## config.mk

```make
export PLATFORM = ihp-sg13g2
export DESIGN_NAME = mem_bus_arbiter_flat
export DESIGN_NICKNAME = d
export VERILOG_FILES = /design/src/rtl/mem_bus_arbiter_if.sv /design/src/rtl/mem_bus_arbiter.sv /design/src/flat_wrapper.sv
export SDC_FILE = /design/constraint.sdc
export NUM_CORES = 1
export LEC_CHECK = 0
export BUFFER_PORTS_ARGS = -buffer_cell sg13g2_buf_2
export CAP_MARGIN = 20
export CORE_UTILIZATION = 55
export DETAILED_ROUTE_END_ITERATION = 8
export PLACE_DENSITY = 0.84
export SKIP_CTS_REPAIR_TIMING = 1
export SYNTH_ARGS = -nofsm -noshare
export SYNTH_HDL_FRONTEND = slang
export SYNTH_SLANG_ARGS = --single-unit
export TNS_END_PERCENT = 20
```

## constraint.sdc

```tcl
create_clock -name clk -period 2.6 [get_ports clk]
set_input_delay 0.26 -clock clk [delete_from_list [all_inputs] [get_ports clk]]
set_output_delay 0.26 -clock clk [all_outputs]
set_load 0.02 [all_outputs]
```

## src/rtl/mem_bus_arbiter_if.sv

```systemverilog
// Shared-memory bus bundle for mem_bus_arbiter: two requesting masters,
// the memory-side strobes and the busy status. The slave modport is the
// arbiter's view; the master modport is the view of whatever drives it.
interface mem_bus_arbiter_if #(
    parameter int AW = 16,
    parameter int DW = 16
);
    logic          m0_req;
    logic          m0_wr;
    logic [AW-1:0] m0_addr;
    logic [DW-1:0] m0_wdata;
    logic          m0_ack;
    logic [DW-1:0] m0_rdata;

    logic          m1_req;
    logic          m1_wr;
    logic [AW-1:0] m1_addr;
    logic [DW-1:0] m1_wdata;
    logic          m1_ack;
    logic [DW-1:0] m1_rdata;

    logic [AW-1:0] Abus;
    logic [DW-1:0] Dbusout;
    logic [DW-1:0] Dbusin;
    logic          memrd;
    logic          memwr;
    logic          busy;

    modport slave (
        input  m0_req, m0_wr, m0_addr, m0_wdata,
        input  m1_req, m1_wr, m1_addr, m1_wdata,
        input  Dbusin,
        output m0_ack, m0_rdata, m1_ack, m1_rdata,
        output Abus, Dbusout, memrd, memwr, busy
    );

    modport master (
        output m0_req, m0_wr, m0_addr, m0_wdata,
        output m1_req, m1_wr, m1_addr, m1_wdata,
        output Dbusin,
        input  m0_ack, m0_rdata, m1_ack, m1_rdata,
        input  Abus, Dbusout, memrd, memwr, busy
    );
endinterface

```

## src/rtl/mem_bus_arbiter.sv

```systemverilog
// Round-robin arbiter and fixed-length access sequencer for the single
// shared memory bus. Each granted access holds its strobe for MEM_LAT
// cycles, then the owner gets a one-cycle ack with registered read data.
module mem_bus_arbiter #(
    parameter int AW      = 16,
    parameter int DW      = 16,
    parameter int MEM_LAT = 2
) (
    input  logic               clk,
    input  logic               rst,
    mem_bus_arbiter_if.slave   bus
);
    typedef enum logic [1:0] {
        IDLE   = 2'd0,
        ACCESS = 2'd1,
        ACK    = 2'd2
    } state_t;

    localparam logic [3:0] CNT_INIT = 4'(MEM_LAT - 1);

    state_t        state_q, state_d;
    logic          last_q, last_d;
    logic [3:0]    cnt_q, cnt_d;
    logic          owner_q, owner_d;
    logic          wr_q, wr_d;
    logic [AW-1:0] addr_q, addr_d;
    logic [DW-1:0] wdata_q, wdata_d;

    logic          m0_ack_q, m0_ack_d;
    logic          m1_ack_q, m1_ack_d;
    logic [DW-1:0] m0_rdata_q, m0_rdata_d;
    logic [DW-1:0] m1_rdata_q, m1_rdata_d;
    logic [AW-1:0] abus_q, abus_d;
    logic [DW-1:0] dbusout_q, dbusout_d;
    logic          memrd_q, memrd_d;
    logic          memwr_q, memwr_d;
    logic          busy_q, busy_d;

    logic          req_any;
    logic          grant_m1;
    logic          sel_wr;
    logic [AW-1:0] sel_addr;
    logic [DW-1:0] sel_wdata;

    // Pick the winner among current requests; on a tie the master not served last wins.
    always_comb begin
        req_any   = bus.m0_req | bus.m1_req;
        grant_m1  = (bus.m0_req & bus.m1_req) ? ~last_q : bus.m1_req;
        sel_wr    = grant_m1 ? bus.m1_wr    : bus.m0_wr;
        sel_addr  = grant_m1 ? bus.m1_addr  : bus.m0_addr;
        sel_wdata = grant_m1 ? bus.m1_wdata : bus.m0_wdata;
    end

    // Next-state and next-output logic for the IDLE/ACCESS/ACK sequence.
    always_comb begin
        state_d    = state_q;
        last_d     = last_q;
        cnt_d      = cnt_q;
        owner_d    = owner_q;
        wr_d       = wr_q;
        addr_d     = addr_q;
        wdata_d    = wdata_q;
        m0_ack_d   = 1'b0;
        m1_ack_d   = 1'b0;
        m0_rdata_d = m0_rdata_q;
        m1_rdata_d = m1_rdata_q;
        abus_d     = abus_q;
        dbusout_d  = dbusout_q;
        memrd_d    = memrd_q;
        memwr_d    = memwr_q;
        busy_d     = busy_q;

        case (state_q)
            IDLE: begin
                if (req_any) begin
                    owner_d   = grant_m1;
                    wr_d      = sel_wr;
                    addr_d    = sel_addr;
                    wdata_d   = sel_wdata;
                    cnt_d     = CNT_INIT;
                    abus_d    = sel_addr;
                    dbusout_d = sel_wr ? sel_wdata : '0;
                    memrd_d   = ~sel_wr;
                    memwr_d   = sel_wr;
                    busy_d    = 1'b1;
                    state_d   = ACCESS;
                end
            end
            ACCESS: begin
                if (cnt_q == 4'd0) begin
                    if (!wr_q) begin
                        if (owner_q) m1_rdata_d = bus.Dbusin;
                        else         m0_rdata_d = bus.Dbusin;
                    end
                    m0_ack_d  = ~owner_q;
                    m1_ack_d  = owner_q;
                    abus_d    = '0;
                    dbusout_d = '0;
                    memrd_d   = 1'b0;
                    memwr_d   = 1'b0;
                    state_d   = ACK;
                end else begin
                    cnt_d = cnt_q - 4'd1;
                end
            end
            ACK: begin
                last_d  = owner_q;
                busy_d  = 1'b0;
                state_d = IDLE;
            end
            default: begin
                state_d = IDLE;
            end
        endcase
    end

    // All state and outputs are registered; reset drops any in-flight access.
    always_ff @(posedge clk) begin
        if (rst) begin
            state_q    <= IDLE;
            last_q     <= 1'b1;
            cnt_q      <= 4'd0;
            owner_q    <= 1'b0;
            wr_q       <= 1'b0;
            addr_q     <= '0;
            wdata_q    <= '0;
            m0_ack_q   <= 1'b0;
            m1_ack_q   <= 1'b0;
            m0_rdata_q <= '0;
            m1_rdata_q <= '0;
            abus_q     <= '0;
            dbusout_q  <= '0;
            memrd_q    <= 1'b0;
            memwr_q    <= 1'b0;
            busy_q     <= 1'b0;
        end else begin
            state_q    <= state_d;
            last_q     <= last_d;
            cnt_q      <= cnt_d;
            owner_q    <= owner_d;
            wr_q       <= wr_d;
            addr_q     <= addr_d;
            wdata_q    <= wdata_d;
            m0_ack_q   <= m0_ack_d;
            m1_ack_q   <= m1_ack_d;
            m0_rdata_q <= m0_rdata_d;
            m1_rdata_q <= m1_rdata_d;
            abus_q     <= abus_d;
            dbusout_q  <= dbusout_d;
            memrd_q    <= memrd_d;
            memwr_q    <= memwr_d;
            busy_q     <= busy_d;
        end
    end

    assign bus.m0_ack   = m0_ack_q;
    assign bus.m1_ack   = m1_ack_q;
    assign bus.m0_rdata = m0_rdata_q;
    assign bus.m1_rdata = m1_rdata_q;
    assign bus.Abus     = abus_q;
    assign bus.Dbusout  = dbusout_q;
    assign bus.memrd    = memrd_q;
    assign bus.memwr    = memwr_q;
    assign bus.busy     = busy_q;
endmodule
```

## src/flat_wrapper.sv

```systemverilog
// flat-port wrapper written by rule: the top's interface ports become plain ports
module mem_bus_arbiter_flat 
#(
    parameter int AW      = 16,
    parameter int DW      = 16,
    parameter int MEM_LAT = 2
)
  (clk, rst, bus_m0_req, bus_m0_wr, bus_m0_addr, bus_m0_wdata, bus_m1_req, bus_m1_wr, bus_m1_addr, bus_m1_wdata, bus_Dbusin, bus_m0_ack, bus_m0_rdata, bus_m1_ack, bus_m1_rdata, bus_Abus, bus_Dbusout, bus_memrd, bus_memwr, bus_busy);
  mem_bus_arbiter_if #(.AW(AW), .DW(DW)) bus_i ();
  input  logic clk;
  input  logic rst;
  input wire logic [$bits(bus_i.m0_req)-1:0] bus_m0_req;
  input wire logic [$bits(bus_i.m0_wr)-1:0] bus_m0_wr;
  input wire logic [$bits(bus_i.m0_addr)-1:0] bus_m0_addr;
  input wire logic [$bits(bus_i.m0_wdata)-1:0] bus_m0_wdata;
  input wire logic [$bits(bus_i.m1_req)-1:0] bus_m1_req;
  input wire logic [$bits(bus_i.m1_wr)-1:0] bus_m1_wr;
  input wire logic [$bits(bus_i.m1_addr)-1:0] bus_m1_addr;
  input wire logic [$bits(bus_i.m1_wdata)-1:0] bus_m1_wdata;
  input wire logic [$bits(bus_i.Dbusin)-1:0] bus_Dbusin;
  output wire logic [$bits(bus_i.m0_ack)-1:0] bus_m0_ack;
  output wire logic [$bits(bus_i.m0_rdata)-1:0] bus_m0_rdata;
  output wire logic [$bits(bus_i.m1_ack)-1:0] bus_m1_ack;
  output wire logic [$bits(bus_i.m1_rdata)-1:0] bus_m1_rdata;
  output wire logic [$bits(bus_i.Abus)-1:0] bus_Abus;
  output wire logic [$bits(bus_i.Dbusout)-1:0] bus_Dbusout;
  output wire logic [$bits(bus_i.memrd)-1:0] bus_memrd;
  output wire logic [$bits(bus_i.memwr)-1:0] bus_memwr;
  output wire logic [$bits(bus_i.busy)-1:0] bus_busy;
  assign bus_i.m0_req = bus_m0_req;
  assign bus_i.m0_wr = bus_m0_wr;
  assign bus_i.m0_addr = bus_m0_addr;
  assign bus_i.m0_wdata = bus_m0_wdata;
  assign bus_i.m1_req = bus_m1_req;
  assign bus_i.m1_wr = bus_m1_wr;
  assign bus_i.m1_addr = bus_m1_addr;
  assign bus_i.m1_wdata = bus_m1_wdata;
  assign bus_i.Dbusin = bus_Dbusin;
  assign bus_m0_ack = bus_i.m0_ack;
  assign bus_m0_rdata = bus_i.m0_rdata;
  assign bus_m1_ack = bus_i.m1_ack;
  assign bus_m1_rdata = bus_i.m1_rdata;
  assign bus_Abus = bus_i.Abus;
  assign bus_Dbusout = bus_i.Dbusout;
  assign bus_memrd = bus_i.memrd;
  assign bus_memwr = bus_i.memwr;
  assign bus_busy = bus_i.busy;
  mem_bus_arbiter #(.AW(AW), .DW(DW), .MEM_LAT(MEM_LAT)) u_core (.clk(clk), .rst(rst), .bus(bus_i));
endmodule
```

==> results.ini, run 1 <==
[timing]
maxSlewViolCount = 0
fin_crit_ns = 1.53
tns_ns = 0
worst_pin_slew_ns = 0.459
setup-violations-final = 0
fin_skew_ns = 0.00552
drv_fanout = 1
fmax_mhz = 651
maxSlewHeadroom = 0.817
rsz0062_at_grt = false
setup_slack_ns = 1.07
hold_violations = 0
fin_crit_sh = 0.590

[grt]
grt_pass1_wl_um = 23900
grtUsageTotal = 0.0950
grt_use_metal3 = 0.151
antenna_found_initial = 0
use_metal2 = 0.239
grt_overflow = 0
grt-busiest-layer = Metal2
grt_start_max_net_pins = 17
first_global_vias = 3742
grtUsagemetal4 = 0

[synth]
syn_avg_cell_area_um2 = 16.9
synth.most_common_cell = nand2_1
synth_cell_types = 29
netlist_area_um2 = 7230
syn_inst = 428
yosys.area.top_type = dfrbpq_1
ys_seq_area_frac = 0.528
yosys_warnings = 1
synth_area_leaders = dfrbpq_1 53%, nand2_1 10%, mux2_2 5.8%, a21oi_1 4.9%, nand3_1 4.9%
ys.flop_type = dfrbpq_1
synthTopCellsByCount = 101 x nand2_1, 78 x dfrbpq_1, 39 x a21oi_1, 39 x nand3_1, 38 x o21ai_1
synth_top_area_frac = 0.528
synth-seq-cells = 78

[setup_path]
worst_setup_path_start_kind = register
path_class = register to register
cp_slowest_cell = nand3_1
cp_data_required_time_ns = 2.80
reg2regPathDepth = 7
path_cells = nor2b_2 -> buf_1 -> nand3_1 -> buf_1 -> buf_1 -> nand3_1 -> o21ai_1
crit-reg2reg-launch = u_core.state_q[0]
max_stage_delay_ns = 0.33
worstReg2RegEnd = u_core.bus.Abus[5]
cp_max_fo = 8
cp.arrival_ns = 1.74
end_kind = register
rrSetupSlack_ns = 1.07
crit_top_cell = buf_1

[die]
die_w_um = 150
die_h_um = 150
io-pin-count = 155
die_area_um2 = 22400
fp-row-count = 29
initial_core_util = 0.578
core_area_um2 = 12500
taps = 0

[clock_network]
clk_latency_ns = 0.33
cts_tree = built
htreeDepth = 4
clock-sinks = 78
cts_root_buf = buf_4
cts_buffer_depth = 2
clk_pin_slew_worst_paths_ns = 0.03
numCtsBuffers = 17

[routing]
drc = 0
vias_per_cell = 5.21
drtIter0Drc = 173
routed_wl_um = 15600
wl_per_cell_um = 22.9
drt-pass1-iter-count = 4
ant_nets = 0
vias = 3556

[layout]
fillers = 572
fin_nets = 769
num_antenna_cells = 0
final_area_um2 = 9390
synthToLayoutAreaGrowth_pct = 29.8
drive_above_1_share = 0.290

[worst_hold_path]
hold_end = u_core.bus.m1_rdata[11]
hp-start = bus_Dbusin[11]
holdPathStages = 3
min_path_type = input pin to register

[power]
cellLeakagePower_nw = 251
ir_drop_v = 0.00597
powerDensity_nw_per_um2 = 303

[place]
io_buffer_count = 154
preCtsSetupSlack_ns = 1.08
gp_congestion = 0.600
dpl.hpwl_um = 13200
postPlaceCellArea_um2 = 8990

[status]
status = finished, violations left
violations = max-fanout violations

[run]
max_cap_viol_count = 0

## kinds of logic (layout without fill, tap and decap cells)
group / after synthesis / in the layout / synth area share
buf+inv: 70 / 248 / 0.0936
other cells: 1 / 78 / 0.00100
mux: 34 / 34 / 0.0905
simple gates: 165 / 165 / 0.185
flops: 78 / 78 / 0.528
compound gates: 80 / 80 / 0.102
## report_power, final
part           switching (W)  internal [W]  total [W]
logic               0.000192      0.000145   0.000337
clock network       0.000300      0.000465   0.000766
registers          0.0000289       0.00171    0.00174
total               0.000521       0.00232    0.00285
## layer usage
metal   vias up  part of all wire  wire, µm
Metal1     1897                 -         -
Metal2     1573              0.52      8150
Metal3       86              0.45      7090
Metal4        0             0.027       417
Metal5        -                 0         0
## critical path, delay by kind of cell, from the launching register on
kind	cells	cell delay (ns)
buffers and inverters	3	0.53
AO/OA/AOI/OAI	1	0.05
flip-flops	1	0.25
AND/OR/NAND/NOR	3	0.58
## state kept, by name (all words and copies together), names as in the netlist
signal               cells
u_core.bus.Abus         16
u_core.bus.Dbusout      16
u_core.bus.busy          1
u_core.bus.m0_ack        1
u_core.bus.m0_rdata     16
u_core.bus.m1_ack        1
u_core.bus.m1_rdata     16
u_core.bus.memrd         1
u_core.bus.memwr         1
u_core.cnt_q             4
u_core.last_q            1
u_core.owner_q           1
u_core.state_q           2
u_core.wr_q              1
## layout by cell type (no fill, tap or decap)
master / instances
a21oi_1: 39
buf_2: 154
buf_4: 1
a22oi_1: 1
nand3_1: 39
a21oi_2: 1
buf_1: 38
mux2_1: 13
inv_1: 39
nor2_1: 6
nand2b_1: 2
mux2_2: 21
nor2_2: 1
a221oi_1: 1
nor4_2: 1
and3_1: 2
nand2_2: 1
nor2b_2: 1
o21ai_1: 38
dfrbpq_1: 78
tiehi: 78
nor2b_1: 2
nor3_1: 3
nand2_1: 101
or2_1: 2
and2_1: 2
nand3b_1: 1
buf_8: 16
and2_2: 1
## cell type report
class                   instances  area (µm²)  area share
multi-input cells             279        2730       0.291
inverters                      37         201      0.0214
repair buffers                192        1670       0.178
clock inverters                 2        10.9     0.00116
clock buffers                  17         392      0.0417
tie cells                      78         566      0.0603
flip-flops and latches         78        3820       0.407
## through the flow
step	utilization	total power (W)	cells	hold WS, ns
final	0.750	0.00285	683	0.106
after global routing	0.750	0.00294	683	0.0808
after CTS	0.750	0.00286	683	0.0918
after detailed placement	0.718	0.00209	664	0.285
after global placement	0.718	0.00208	664	0.275
after floorplan	-	0.00198	505	0.284
## worst max-delay path by stage
stage / startpoint / end / slack [ns]
2_1_floorplan: bus_m0_req / u_core.bus.Dbusout[10] / 1.58
3_3_place_gp: bus_m0_req / u_core.bus.Abus[2] / 1.15
3_5_place_dp: bus_m0_req / u_core.bus.Abus[6] / 1.08
4_1_cts: u_core.state_q[0] / u_core.bus.Dbusout[13] / 1.06
5_1_grt: u_core.state_q[0] / u_core.bus.Abus[5] / 0.91
6_report: u_core.state_q[0] / u_core.bus.Abus[5] / 1.07
(Power assumes the default switching activity.)
==> inputs of run 2 (changes only) <==
--- a/config.mk
+++ b/config.mk
@@ -7,9 +7,9 @@
 export LEC_CHECK = 0
 export BUFFER_PORTS_ARGS = -buffer_cell sg13g2_buf_2
 export CAP_MARGIN = 20
-export CORE_UTILIZATION = 55
+export CORE_UTILIZATION = 46
 export DETAILED_ROUTE_END_ITERATION = 8
-export PLACE_DENSITY = 0.84
+export PLACE_DENSITY = 0.75
 export SKIP_CTS_REPAIR_TIMING = 1
 export SYNTH_ARGS = -nofsm -noshare
 export SYNTH_HDL_FRONTEND = slang
==> constraint.sdc (replaced) <==
create_clock -name clk -period 1.4 [get_ports clk]
set_input_delay 0.14 -clock clk [delete_from_list [all_inputs] [get_ports clk]]
set_output_delay 0.14 -clock clk [all_outputs]
set_load 0.02 [all_outputs]
==> results.ini, run 2 (same netlist as run 1, synthesis figures left out) <==
[setup_path]
path_cells = nor4_2 -> nand3_1 -> buf_2 -> nand2_1 -> a21oi_1
cp_data_required_time_ns = 1.61  ; -1.19 ns
path_class = register to register
end_kind = register
cp_max_fo = 8  ; unchanged
timing.critical_path.buf_inv = 1  ; -2
max_stage_delay_ns = 0.29  ; -0.04 ns
cp_slowest_cell = nand3_1
cp.arrival_ns = 1.39  ; -0.35 ns
worst_setup_path_start_kind = register
critPathTopFamily = simple AND/OR/NAND/NOR gates

[status]
status = finished, violations left
violations = max-fanout violations

[run]
max_cap_viol_count = 0  ; unchanged

[die]
io-pin-count = 155  ; unchanged
initial_core_util = 0.479  ; -0.0985
die_w_um = 160  ; +7.2%
fp-row-count = 32  ; +10%
taps = 0  ; unchanged
core_area_um2 = 15100  ; +21%
die_h_um = 160  ; +7.2%
die_area_um2 = 25700  ; +15%

[grt]
grtUsageTotal = 0.0803  ; -0.0147
first_global_vias = 3760  ; +0.48%
grt_start_max_net_pins = 17  ; unchanged
grt_overflow = 0  ; unchanged
antenna_found_initial = 0  ; unchanged
grt_pass1_wl_um = 23600  ; -1.3%

[layout]
final_cell_mix = 158 x buf_2, 101 x nand2_1, 78 x dfrbpq_1, 78 x tiehi
fin_nets = 791  ; +2.9%
final_common_cell = buf_2
drive_above_1_share = 0.288  ; -0.00195
num_antenna_cells = 0  ; unchanged
fillers = 806  ; +41%
synthToLayoutAreaGrowth_pct = 34.4

[timing]
rsz0062_at_grt = false
fin_crit_ns = 1.18  ; -0.356 ns
drv_fanout = 1  ; unchanged
hold_violations = 0  ; unchanged
fin_skew_ns = 0.00478  ; -0.000735 ns
fmax_mhz = 848  ; +30%
maxSlewViolCount = 0  ; unchanged
setup-violations-final = 0  ; unchanged
maxSlewHeadroom = 0.897  ; +0.0804
tns_ns = 0  ; unchanged
worst_pin_slew_ns = 0.258  ; -0.201 ns
fin_crit_sh = 0.842  ; +0.252

[routing]
wl_per_cell_um = 22.4  ; -2.2%
routed_wl_um = 15800  ; +0.90%
wl_metal2_um = 8190  ; +0.59%
ant_nets = 0  ; unchanged
highest_layer = Metal4
drt-pass1-iter-count = 4  ; unchanged
vias_per_cell = 5.02  ; -3.6%
wl_metal3_um = 7440  ; +5.0%
route.metal4.wl_um = 157  ; -62%
vias = 3540  ; -0.45%
drc = 0  ; unchanged
drtIter0Drc = 171  ; -1.2%

[power]
powerDensity_nw_per_um2 = 548  ; +81%
power_w = 0.00533  ; +87%
ir_drop_v = 0.00782  ; +31%
cellLeakagePower_nw = 389  ; +55%

[clock_network]
cts_root_buf = buf_4
clk_pin_slew_worst_paths_ns = 0.03  ; about the same
cts_tree = built
clock-sinks = 78  ; unchanged
cts_buffer_depth = 2  ; unchanged
clk_latency_ns = 0.34  ; about the same
htreeDepth = 4  ; unchanged
numCtsBuffers = 17  ; unchanged

[place]
dpl.hpwl_um = 12800  ; -2.7%
gp_congestion = 0.570  ; -5.1%
io_buffer_count = 154  ; unchanged

[worst_hold_path]
min_path_type = input pin to register

run 2: final timing paths:
path | cells after the start | endpoint | slack [ns] | from
worst min-delay path | 4 | u_core.bus.Abus[13] | 0.06 | bus_m1_addr[13]
worst max-delay path | 5 | u_core.bus.m0_rdata[8] | 0.22 | u_core.cnt_q[3]
worst max register to register | 5 | u_core.bus.m0_rdata[8] | 0.22 | u_core.cnt_q[3]
worst min register to register | 2 | u_core.bus.Dbusout[7] | 0.29 | u_core.bus.Dbusout[7]
run 2: metal layers:
metal / up-vias / track usage
Metal1: 1940 / -
Metal2: 1573 / 0.190
Metal3: 27 / 0.137
Metal4: 0 / 0
Metal5: - / 0
run 2: power by group:
group	internal [W]	total (W)	switching [W]
logic	0.000301	0.000662	0.000362
clock network	0.000865	0.00143	0.000569
registers	0.00318	0.00324	0.0000512
run 2: metrics by stage:
| step | worst slack, ns | hold WS (ns) | util | instance area, µm² | std cells |
|---|---|---|---|---|---|
| finish | 0.221 | 0.0569 | 0.644 | 9720 | 705 |
| global route | 0.0790 | 0.0400 | 0.644 | 9720 | 705 |
| CTS | 0.215 | -0.0292 | 0.626 | 9440 | 688 |
| floorplan | 0.441 | 0.246 | - | 7790 | 505 |
| global placement | 0.241 | 0.275 | 0.599 | 9040 | 669 |
| detailed placement | 0.226 | 0.280 | 0.599 | 9040 | 669 |
run 2: cell type report:
type	instances	area, µm²	area share
Clock buffer	17	392	0.0403
Clock inverter	2	10.9	0.00112
Inverter	37	201	0.0207
Multi-Input combinational cell	279	2730	0.281
Sequential cell	78	3820	0.393
Tie cell	78	566	0.0582
Timing Repair Buffer	214	2000	0.206
run 2: tightest hold or removal path: stages:
cell and delay [ns]:
buf_2 0.06, inv_1 0.03, mux2_1 0.09, o21ai_1 0.05
==> inputs of run 3 (changes only) <==
--- a/config.mk
+++ b/config.mk
@@ -5,9 +5,10 @@
 export SDC_FILE = /design/constraint.sdc
 export NUM_CORES = 1
 export LEC_CHECK = 0
+export ABC_AREA = 1
 export BUFFER_PORTS_ARGS = -buffer_cell sg13g2_buf_2
 export CAP_MARGIN = 20
-export CORE_UTILIZATION = 46
+export CORE_UTILIZATION = 47
 export DETAILED_ROUTE_END_ITERATION = 8
 export PLACE_DENSITY = 0.75
 export SKIP_CTS_REPAIR_TIMING = 1
==> constraint.sdc (replaced) <==
create_clock -name clk -period 1 [get_ports clk]
set_input_delay 0.1 -clock clk [delete_from_list [all_inputs] [get_ports clk]]
set_output_delay 0.1 -clock clk [all_outputs]
set_load 0.02 [all_outputs]
==> results.ini, run 3 <==
[place]
placed_cells = 788  ; +18%
preCtsSetupSlack_ns = -0.0800  ; -0.306 ns
gp_congestion = 0.578  ; +1.5%
dpl.hpwl_um = 14400  ; +13%
io_buffer_count = 154  ; unchanged

[synth]
synth.most_common_cell = nand2_1
synthTopCellsByCount = 90 x nand2_1, 79 x nand3_1, 78 x dfrbpq_1
synth-compound-area-share = 0.0961  ; -0.00599
synth_cell_types = 20  ; -31%
synth_xor_area_frac = 0  ; unchanged
netlist_area_um2 = 7650  ; +5.7%
synth_area_leaders = dfrbpq_1 50%, nand3_1 9.4%, nand2_1 8.5%, o21ai_1 4.9%, a21oi_1 4.7%
ys_seq_area_frac = 0.500  ; -0.0286
synth-seq-cells = 78  ; unchanged
syn_inst = 519  ; +21%
yosys.area.top_type = dfrbpq_1
syn_avg_cell_area_um2 = 14.7  ; -13%
synth_top_area_frac = 0.500  ; -0.0286
synthSimpleGateAreaFrac = 0.316  ; +0.132
yosys_warnings = 1  ; unchanged
ys.flop_type = dfrbpq_1
synth_comb_area_leader = simple AND/OR/NAND/NOR gates
synthMuxAreaShare = 0  ; -0.0905

[power]
powerDensity_nw_per_um2 = 817  ; +49%
ir_drop_v = 0.0170  ; +120%
cellLeakagePower_nw = 390  ; +0.31%

[timing]
setup-violations-final = 39  ; +39
hold_violations = 0  ; unchanged
fmax_mhz = 939  ; +11%
worst_pin_slew_ns = 0.189  ; -0.0681 ns
tns_ns = -1.23  ; -1.23 ns
fin_skew_ns = 0.00530  ; +0.000518 ns
setup_slack_ns = -0.0645  ; -0.285 ns
fin_crit_ns = 1.06  ; -0.115 ns
maxSlewViolCount = 0  ; unchanged
fin_hold_ws_ns = 0.0295  ; -0.0274 ns
fin_crit_sh = 1.06  ; +0.222
rsz0062_at_grt = true
drv_fanout = 1  ; unchanged
maxSlewHeadroom = 0.924  ; +0.0272

[layout]
final_cell_mix = 167 x buf_2, 87 x nand2_1, 79 x nand3_1
synthToLayoutAreaGrowth_pct = 40.5
drive_above_1_share = 0.332  ; +0.0438
final_common_cell = buf_2
final_core_util = 0.677  ; +0.0332
finalNonFillerCells = 826  ; +17%
num_antenna_cells = 0  ; unchanged
fin_nets = 899  ; +14%
fillers = 807  ; +0.12%

[die]
die_area_um2 = 26400  ; +2.7%
io-pin-count = 155  ; unchanged
die_w_um = 163  ; +1.3%
die_h_um = 163  ; +1.3%
taps = 0  ; unchanged
core_area_um2 = 15900  ; +5.1%
initial_core_util = 0.482  ; +0.00278
fp-row-count = 33  ; +3.1%

[grt]
antenna_found_initial = 0  ; unchanged
grt_overflow = 0  ; unchanged
grtUsageTotal = 0.0916  ; +0.0113
grt_start_max_net_pins = 17  ; unchanged
first_global_vias = 4253  ; +13%
grt_pass1_wl_um = 27300  ; +16%

[setup_path]
worst_setup_path_start_kind = register
cp_data_required_time_ns = 1.21  ; -0.40 ns
end_kind = register
cp_max_fo = 8  ; unchanged
crit-reg2reg-launch = u_core.cnt_q[1]
reg2regPathDepth = 8  ; +3
critPathCapture = u_core.bus.m1_rdata[4]
cp.arrival_ns = 1.28  ; -0.11 ns
rrSetupSlack_ns = -0.06  ; -0.29 ns
worstReg2RegEnd = u_core.bus.m1_rdata[4]
cp-startpoint = u_core.cnt_q[1]
path_class = register to register

[clock_network]
cts_tree = built
clk_pin_slew_worst_paths_ns = 0.04  ; about the same
cts_buffer_depth = 2  ; unchanged
clk_latency_ns = 0.33  ; about the same
cts_root_buf = buf_4
numCtsBuffers = 17  ; unchanged
clock-sinks = 78  ; unchanged
htreeDepth = 4  ; unchanged

[worst_hold_path]
hp-start = bus_m0_wdata[14]
min_path_type = input pin to register

[routing]
wl_metal2_um = 9450  ; +15%
vias_per_cell = 5.06  ; +0.83%
wl_metal3_um = 7950  ; +6.9%
vias = 4182  ; +18%
drt-pass1-iter-count = 4  ; unchanged
route.metal4.wl_um = 545  ; +250%
drc = 0  ; unchanged
drtIter0Drc = 314  ; +84%
routed_wl_um = 17900  ; +14%
ant_nets = 0  ; unchanged
wl_per_cell_um = 21.7  ; -3.0%

[status]
violations = max-fanout violations, negative setup slack
status = finished, violations left

[run]
max_cap_viol_count = 0  ; unchanged

[run 3: critical path, cell delays in order, from the launching register on]
cell,delay (ns)
dfrbpq_2,0.19
nor2_2,0.06
nand3_1,0.12
nor3_2,0.12
buf_8,0.11
nand2_2,0.08
buf_8,0.11
nand2b_1,0.05
nor2b_2,0.10
[run 3: cell type report]
cell class                 count  area (µm²)  share of cell area
sequential                    78        3830               0.356
multi-input combinational    345        3210               0.298
timing repair buffer         236        2320               0.216
tie                           78         566              0.0527
clock buffer                  30         486              0.0453
inverter                      57         323              0.0301
clock inverter                 2        10.9             0.00101
[run 3: cell families (layout without fill, tap and decap cells)]
group / Yosys count / in the layout
flip-flops: 78 / 78
other: 1 / 78
AND/OR/NAND/NOR: 264 / 264
buffers and inverters: 95 / 325
AO/OA/AOI/OAI: 81 / 81
[run 3: per-layer routing]
| metal | track usage | up-vias | part of all wire |
|---|---|---|---|
| Metal2 | 0.231 | 1842 | 0.53 |
| Metal1 | - | 2248 | - |
| Metal3 | 0.145 | 92 | 0.44 |
| Metal4 | 0 | 0 | 0.030 |
| Metal5 | 0 | - | 0 |
[run 3: through the flow]
stage	power [W]	area [µm²]
after floorplan	0.00577	8210
after global placement	0.00640	9980
after detailed placement	0.00645	9980
after CTS	0.00870	10500
after global routing	0.00916	10700
final	0.00878	10700
[run 3: how the worst min path moves through the flow]
| stage | to | slack (ns) | depth (start not counted) |
|---|---|---|---|
| after detailed placement | u_core.bus.busy | 0.29 | 2 |
| after global placement | u_core.bus.busy | 0.28 | 2 |
| after CTS | u_core.bus.Dbusout[6] | -0.06 | 2 |
| final | u_core.bus.Dbusout[14] | 0.03 | 5 |
| after floorplan | u_core.cnt_q[3] | 0.27 | 2 |
| after global routing | u_core.bus.Abus[4] | 0.02 | 4 |
[run 3: power breakdown]
| group | total, W | switching, W | internal [W] |
|---|---|---|---|
| Clock | 0.00224 | 0.000884 | 0.00136 |
| Combinational | 0.00182 | 0.000936 | 0.000881 |
| Sequential | 0.00472 | 0.000109 | 0.00461 |
| Total | 0.00878 | 0.00193 | 0.00685 |
